$ cat src/rtl/regfile_pkg.sv
// Shared register-file constants and types used by decode, writeback and
// the scoreboard itself.
package regfile_pkg;
  localparam int DEF_XLEN     = 32;
  localparam int DEF_NREGS    = 32;
  localparam int DEF_MAX_PEND = 3;
  localparam int DEF_CW       = $clog2(DEF_MAX_PEND + 1);

  // x0 is hardwired zero: never written, never tracked.
  localparam int REG_ZERO = 0;

  typedef logic [DEF_CW-1:0] pend_cnt_t;
endpackage

$ cat src/rtl/regfile_scoreboard_pend_counter.sv
// Saturating up/down counter tracking outstanding writes to one register.
// A decrement is only honoured when the count is nonzero; an increment is
// only honoured below MAX_PEND unless a decrement lands in the same cycle.
module pend_counter #(
  parameter int MAX_PEND = 3,
  parameter int CW       = $clog2(MAX_PEND + 1)
) (
  input  logic          clk,
  input  logic          reset,
  input  logic          inc,
  input  logic          dec,
  input  logic          clr,
  output logic [CW-1:0] cnt,
  output logic          nonzero,
  output logic          full
);
  logic inc_eff, dec_eff;

  assign nonzero = (cnt != '0);
  assign full    = (cnt == CW'(MAX_PEND));
  assign dec_eff = dec && nonzero;
  assign inc_eff = inc && (!full || dec_eff);

  // Count update; clear wins over any concurrent inc/dec.
  always_ff @(posedge clk or negedge reset) begin
    if (!reset)                     cnt <= '0;
    else if (clr)                   cnt <= '0;
    else if (inc_eff && !dec_eff)   cnt <= cnt + 1'b1;
    else if (dec_eff && !inc_eff)   cnt <= cnt - 1'b1;
  end
endmodule

$ cat src/rtl/regfile_scoreboard.sv
// Integer register file with two combinational read ports, one write port,
// optional writeback-to-read bypass and a per-register pending-write
// scoreboard that drives the decode stall.
module regfile_scoreboard
  import regfile_pkg::*;
#(
  parameter int XLEN     = DEF_XLEN,
  parameter int NREGS    = DEF_NREGS,
  parameter int MAX_PEND = DEF_MAX_PEND,
  parameter int BYPASS   = 1,
  localparam int AW      = $clog2(NREGS),
  localparam int CW      = $clog2(MAX_PEND + 1)
) (
  input  logic             clk,
  input  logic             reset,
  input  logic [AW-1:0]    rs1,
  input  logic [AW-1:0]    rs2,
  input  logic             use_rs1,
  input  logic             use_rs2,
  output logic [XLEN-1:0]  rd1_data,
  output logic [XLEN-1:0]  rd2_data,
  output logic             rs1_busy,
  output logic             rs2_busy,
  output logic             hazard,
  input  logic             issue_valid,
  input  logic [AW-1:0]    issue_rd,
  output logic             issue_ready,
  input  logic             wb_valid,
  input  logic [AW-1:0]    wb_rd,
  input  logic [XLEN-1:0]  wb_data,
  input  logic             flush,
  output logic [NREGS-1:0] busy_vec,
  output logic             wb_err
);
  localparam logic [AW-1:0] ZERO = AW'(REG_ZERO);

  logic [NREGS-1:0][XLEN-1:0] regs;
  logic [NREGS-1:0][CW-1:0]   cnt;
  logic [NREGS-1:0]           nz;
  logic [NREGS-1:0]           full;

  logic wb_we, issue_fire, wb_err_nxt;

  assign wb_we      = wb_valid && (wb_rd != ZERO);
  // A writeback to the same register frees a slot this cycle, so a full
  // counter can still accept the issue.
  assign issue_ready = !(full[issue_rd] && !(wb_valid && wb_rd == issue_rd));
  assign issue_fire  = issue_valid && issue_ready && (issue_rd != ZERO);

  // x0 has no counter.
  assign cnt[0]  = '0;
  assign nz[0]   = 1'b0;
  assign full[0] = 1'b0;

  for (genvar i = 1; i < NREGS; i++) begin : g_cnt
    pend_counter #(.MAX_PEND(MAX_PEND), .CW(CW)) u_cnt (
      .clk     (clk),
      .reset   (reset),
      .inc     (issue_fire && (issue_rd == AW'(i))),
      .dec     (wb_valid && (wb_rd == AW'(i))),
      .clr     (flush),
      .cnt     (cnt[i]),
      .nonzero (nz[i]),
      .full    (full[i])
    );
  end

  assign busy_vec = nz;

  // Register storage; x0 is never written so it stays zero.
  always_ff @(posedge clk or negedge reset) begin
    if (!reset)     regs <= '0;
    else if (wb_we) regs[wb_rd] <= wb_data;
  end

  // Writeback with nothing outstanding (and no same-cycle issue) is flagged
  // for one cycle; flush does not suppress it.
  assign wb_err_nxt = wb_we && !nz[wb_rd] && !(issue_fire && issue_rd == wb_rd);

  // One-cycle error pulse.
  always_ff @(posedge clk or negedge reset) begin
    if (!reset) wb_err <= 1'b0;
    else        wb_err <= wb_err_nxt;
  end

  // Read ports with optional forwarding of this cycle's writeback.
  always_comb begin
    rd1_data = '0;
    rd2_data = '0;
    if (rs1 != ZERO) begin
      if (BYPASS != 0 && wb_valid && wb_rd == rs1) rd1_data = wb_data;
      else                                         rd1_data = regs[rs1];
    end
    if (rs2 != ZERO) begin
      if (BYPASS != 0 && wb_valid && wb_rd == rs2) rd2_data = wb_data;
      else                                         rd2_data = regs[rs2];
    end
  end

  // Busy uses the pre-issue count; with bypass, the last outstanding write
  // arriving this cycle is forwarded and does not stall.
  always_comb begin
    rs1_busy = nz[rs1];
    rs2_busy = nz[rs2];
    if (BYPASS != 0 && cnt[rs1] == CW'(1) && wb_valid && wb_rd == rs1) rs1_busy = 1'b0;
    if (BYPASS != 0 && cnt[rs2] == CW'(1) && wb_valid && wb_rd == rs2) rs2_busy = 1'b0;
  end

  assign hazard = (use_rs1 && rs1_busy) || (use_rs2 && rs2_busy);
endmodule

$ cat config.mk
export PLATFORM = asap7
export DESIGN_NAME = regfile_scoreboard
export DESIGN_NICKNAME = d
export VERILOG_FILES = /design/src/rtl/regfile_pkg.sv /design/src/rtl/regfile_scoreboard_pend_counter.sv /design/src/rtl/regfile_scoreboard.sv
export SDC_FILE = /design/constraint.sdc
export NUM_CORES = 2
export LEC_CHECK = 0
export ABC_AREA = 1
export BUFFER_PORTS_ARGS = -buffer_cell BUFx4_ASAP7_75t_R
export CORE_UTILIZATION = 40
export CORNER = WC
export DETAILED_ROUTE_END_ITERATION = 7
export SYNTH_ARGS = -nofsm -noshare
export SYNTH_HDL_FRONTEND = slang
export SYNTH_SLANG_ARGS = --single-unit
$ cat constraint.sdc
# times in ps, capacitances in fF
create_clock -name clk -period 1928 [get_ports clk]
set_input_delay 482 -clock clk [delete_from_list [all_inputs] [get_ports clk]]
set_output_delay 482 -clock clk [all_outputs]
set_load 5 [all_outputs]
==> out/results.tsv <==
metric	value	unit
Layout Nets	8566	
PortBufs	158	
worst vdd ir	0.8551	mV
arrival time at the worst endpoint	1277	ps
# IOs	160	
Sw Ratio	0.3293	
FF-to-FF Start	g_cnt[17].u_cnt.cnt[0]	
Seq pwr share	0.413	
Int Power	0.001185	W
# diodes	0	
Num CTS Buffers	66	
area of the multi-input gates	533.0	um^2
CP max stage delay	134	ps
WHS	92.56	ps
Reg area	399.9	um^2
Design Area, Final	0.001096	mm^2
WP buf/inv	5	
period utilization	0.9122	
Setup WS post-layout	169.2	ps
share of layout cells above drive strength 1	0.1102	
Switching Power	0.0005861	W
Final TNS setup	0	ps
H-tree Lvls	3	
top cells by count, synth	AO21x1, NOR2x1, DFFASRHQNx1	
syn avg cell area	0.1301	um^2
Slew Viols, Final	0	
DRT Pass-1 Iters	5	
Total GRT Usage	0.1473	
status	finished, final reports clean	
Slew headroom	0.1252	
via count	84490	
CTS Root Cell	BUFx16f	
Crit Path Class	primary input to primary output	
Final Hold Fails	0	
clk slew on worst S/H paths	21	ps
vias per cell	9.268	
Ys Warns	1	
combinational share of power	0.303	
Final GP Congestion	0.5929	
cell family with most CP delay	buffers and inverters	
row count	186	
clock buffer depth	3	
sequential area share after synthesis	0.3917	
Hold Path End	g_cnt[25].u_cnt.cnt[0]	
post-DP HPWL	20.57	mm
routed wire length	35.25	mm
FILL cells	12610	
initial drt markers	2491	
die area	0.002759	mm^2
leakage power	9297	nW
clk_skew	16.43	ps
top_reg_cell synth	DFFASRHQNx1	
pwr dens	1625	mW/mm^2
Synth Cell Area	0.001021	mm^2
Clk pwr share	0.284	
register-to-register setup slack	1135	ps
Mapped Cells	7847	
RSZ-0062 raised after global routing	false	
Die H	52.52	um
CTS tree	done	
Hold Path Origin	g_cnt[25].u_cnt.cnt[0]	
Layout area overhead	7.295	%
Final Total Pwr	0.001780	W
Placement Cell Area	0.001060	mm^2
vias in the first global route	70620	
worst path required time	1446	ps
critical path, cell by cell	BUFx12, INVx6, NOR2x1, INVx4, BUFx3, OA21x2, OA21x2, AO221x1, AO21x1, AND3x1, NOR2x1, BUFx4	
drt wl/cell	3.866	um
dpl ws	217.5	ps
GR Overflow Total	0	
worst slew pin tran	279.9	ps
Crit-path slowest cell	INVx4	
Hold Buf Count CTS	0	
post-CTS sizing	0	
CP max FO	57	
Crit. path cell count	12	
Worst Hold Depth	1	
core footprint	0.002536	mm^2
worst-case reg-to-reg path depth	12	
Worst Setup Start Kind	primary input	
post-CTS setup buffer count	0	
# DRC	0	
dominant cell type by area after synthesis	DFFASRHQNx1	
#FFs+latches synth	1055	
async set-reset flop share out of synthesis	1.000	
first-pass GRT wire length	48.79	mm
largest net degree at the start of global routing	77	
most common cell in the synthesized netlist	AO21x1	
RR Endpoint	g_cnt[18].u_cnt.cnt[0]	
Setup Viol. Count Final	0	
Max Freq	568.6	MHz
Max Cap Viol	0	
Routed Antenna Nets	0	
worst hold path class	flop to flop	
Netlist cell types	37	
Tmin final	1759	ps
clk sinks	1055	
top-area cell type share of the netlist area	0.3917	
Synth area leaders	DFFASRHQNx1, AO21x1, NOR2x1	
Setup crit end kind	primary output	
Die X	52.52	um
worst-skew pair later-pin latency	140	ps
Initial Util	0.4027	
cells in the final DEF, fill, tap and decap left out, types with 63 or more instances in the layout:
cell,count
AO32x1,63
OAI21x1,159
AOI221x1,185
AO21x1,2050
DFFASRHQNx1,1055
INVx1,629
NOR2x1,1154
AND3x1,172
BUFx4,153
AND2x2,82
OA21x2,201
AOI21x1,333
OR3x1,109
OA211x2,136
AO221x1,180
BUFx5,63
NAND2x1,296
TIEHIx1,1055
BUFx2,66
cells by family (layout without fill, tap and decap cells):
logic type	count (synthesis)	in the layout	synth area share
compound gates	3418	3418	0.3524
xor+xnor	21	21	0.003298
buf+inv	1461	1117	0.08620
flops	1055	1055	0.3917
other cells	2	1056	0.00008567
simple gates	1890	1890	0.1664
per-layer routing:
metal	global-route usage	vias up	part of all wire	routed length [um]
M1	-	27270	-	-
M2	0.3376	48080	0.33	11480
M3	0.3067	8390	0.49	17370
M4	0.05030	741	0.16	5506
M5	0.02429	17	0.025	867
M6	0	2	0.00037	13
M7	0.0003577	-	0.00026	9
worst max path at each step:
stage / start / endpoint / slack [ps]
floorplan: rs2[0] / rd2_data[13] / 516
global placement: rs2[0] / rd2_data[8] / 227
detailed placement: rs2[0] / rd2_data[20] / 218
CTS: rs2[0] / rd2_data[8] / 216
global route: rs2[0] / rd2_data[20] / 172
finish: rs2[0] / rd2_data[20] / 169
power groups by stage:
stage	Clock, W	Sequential (W)	Combinational [W]
after CTS	0.000504	0.000734	0.000532
after floorplan	0	0.000723	0.000453
final	0.000505	0.000736	0.000539
after detailed placement	0	0.000741	0.000529
after global routing	0.000521	0.000743	0.000560
after global placement	0	0.000741	0.000525
per-stage QoR:
stage,util,cells
after floorplan,-,8901
after global placement,0.4180,8999
after detailed placement,0.4180,8999
after CTS,0.4321,9117
after global routing,0.4321,9117
final,0.4321,9117
flip-flops by register name, indices dropped and copies added, names as in the netlist:
signal,flops
g_cnt.u_cnt.cnt,62
regs,992
wb_err,1
area by class of cell:
class / count / area share
Clock buffer: 98 / 0.03025
Clock inverter: 20 / 0.002249
Inverter: 652 / 0.02675
Multi-Input combinational cell: 5329 / 0.4865
Sequential cell: 1055 / 0.3650
Tap cell: 560 / 0.01491
Tie cell: 1056 / 0.04216
Timing Repair Buffer: 347 / 0.03210
Note: power is estimated with default switching activity, not from simulation.
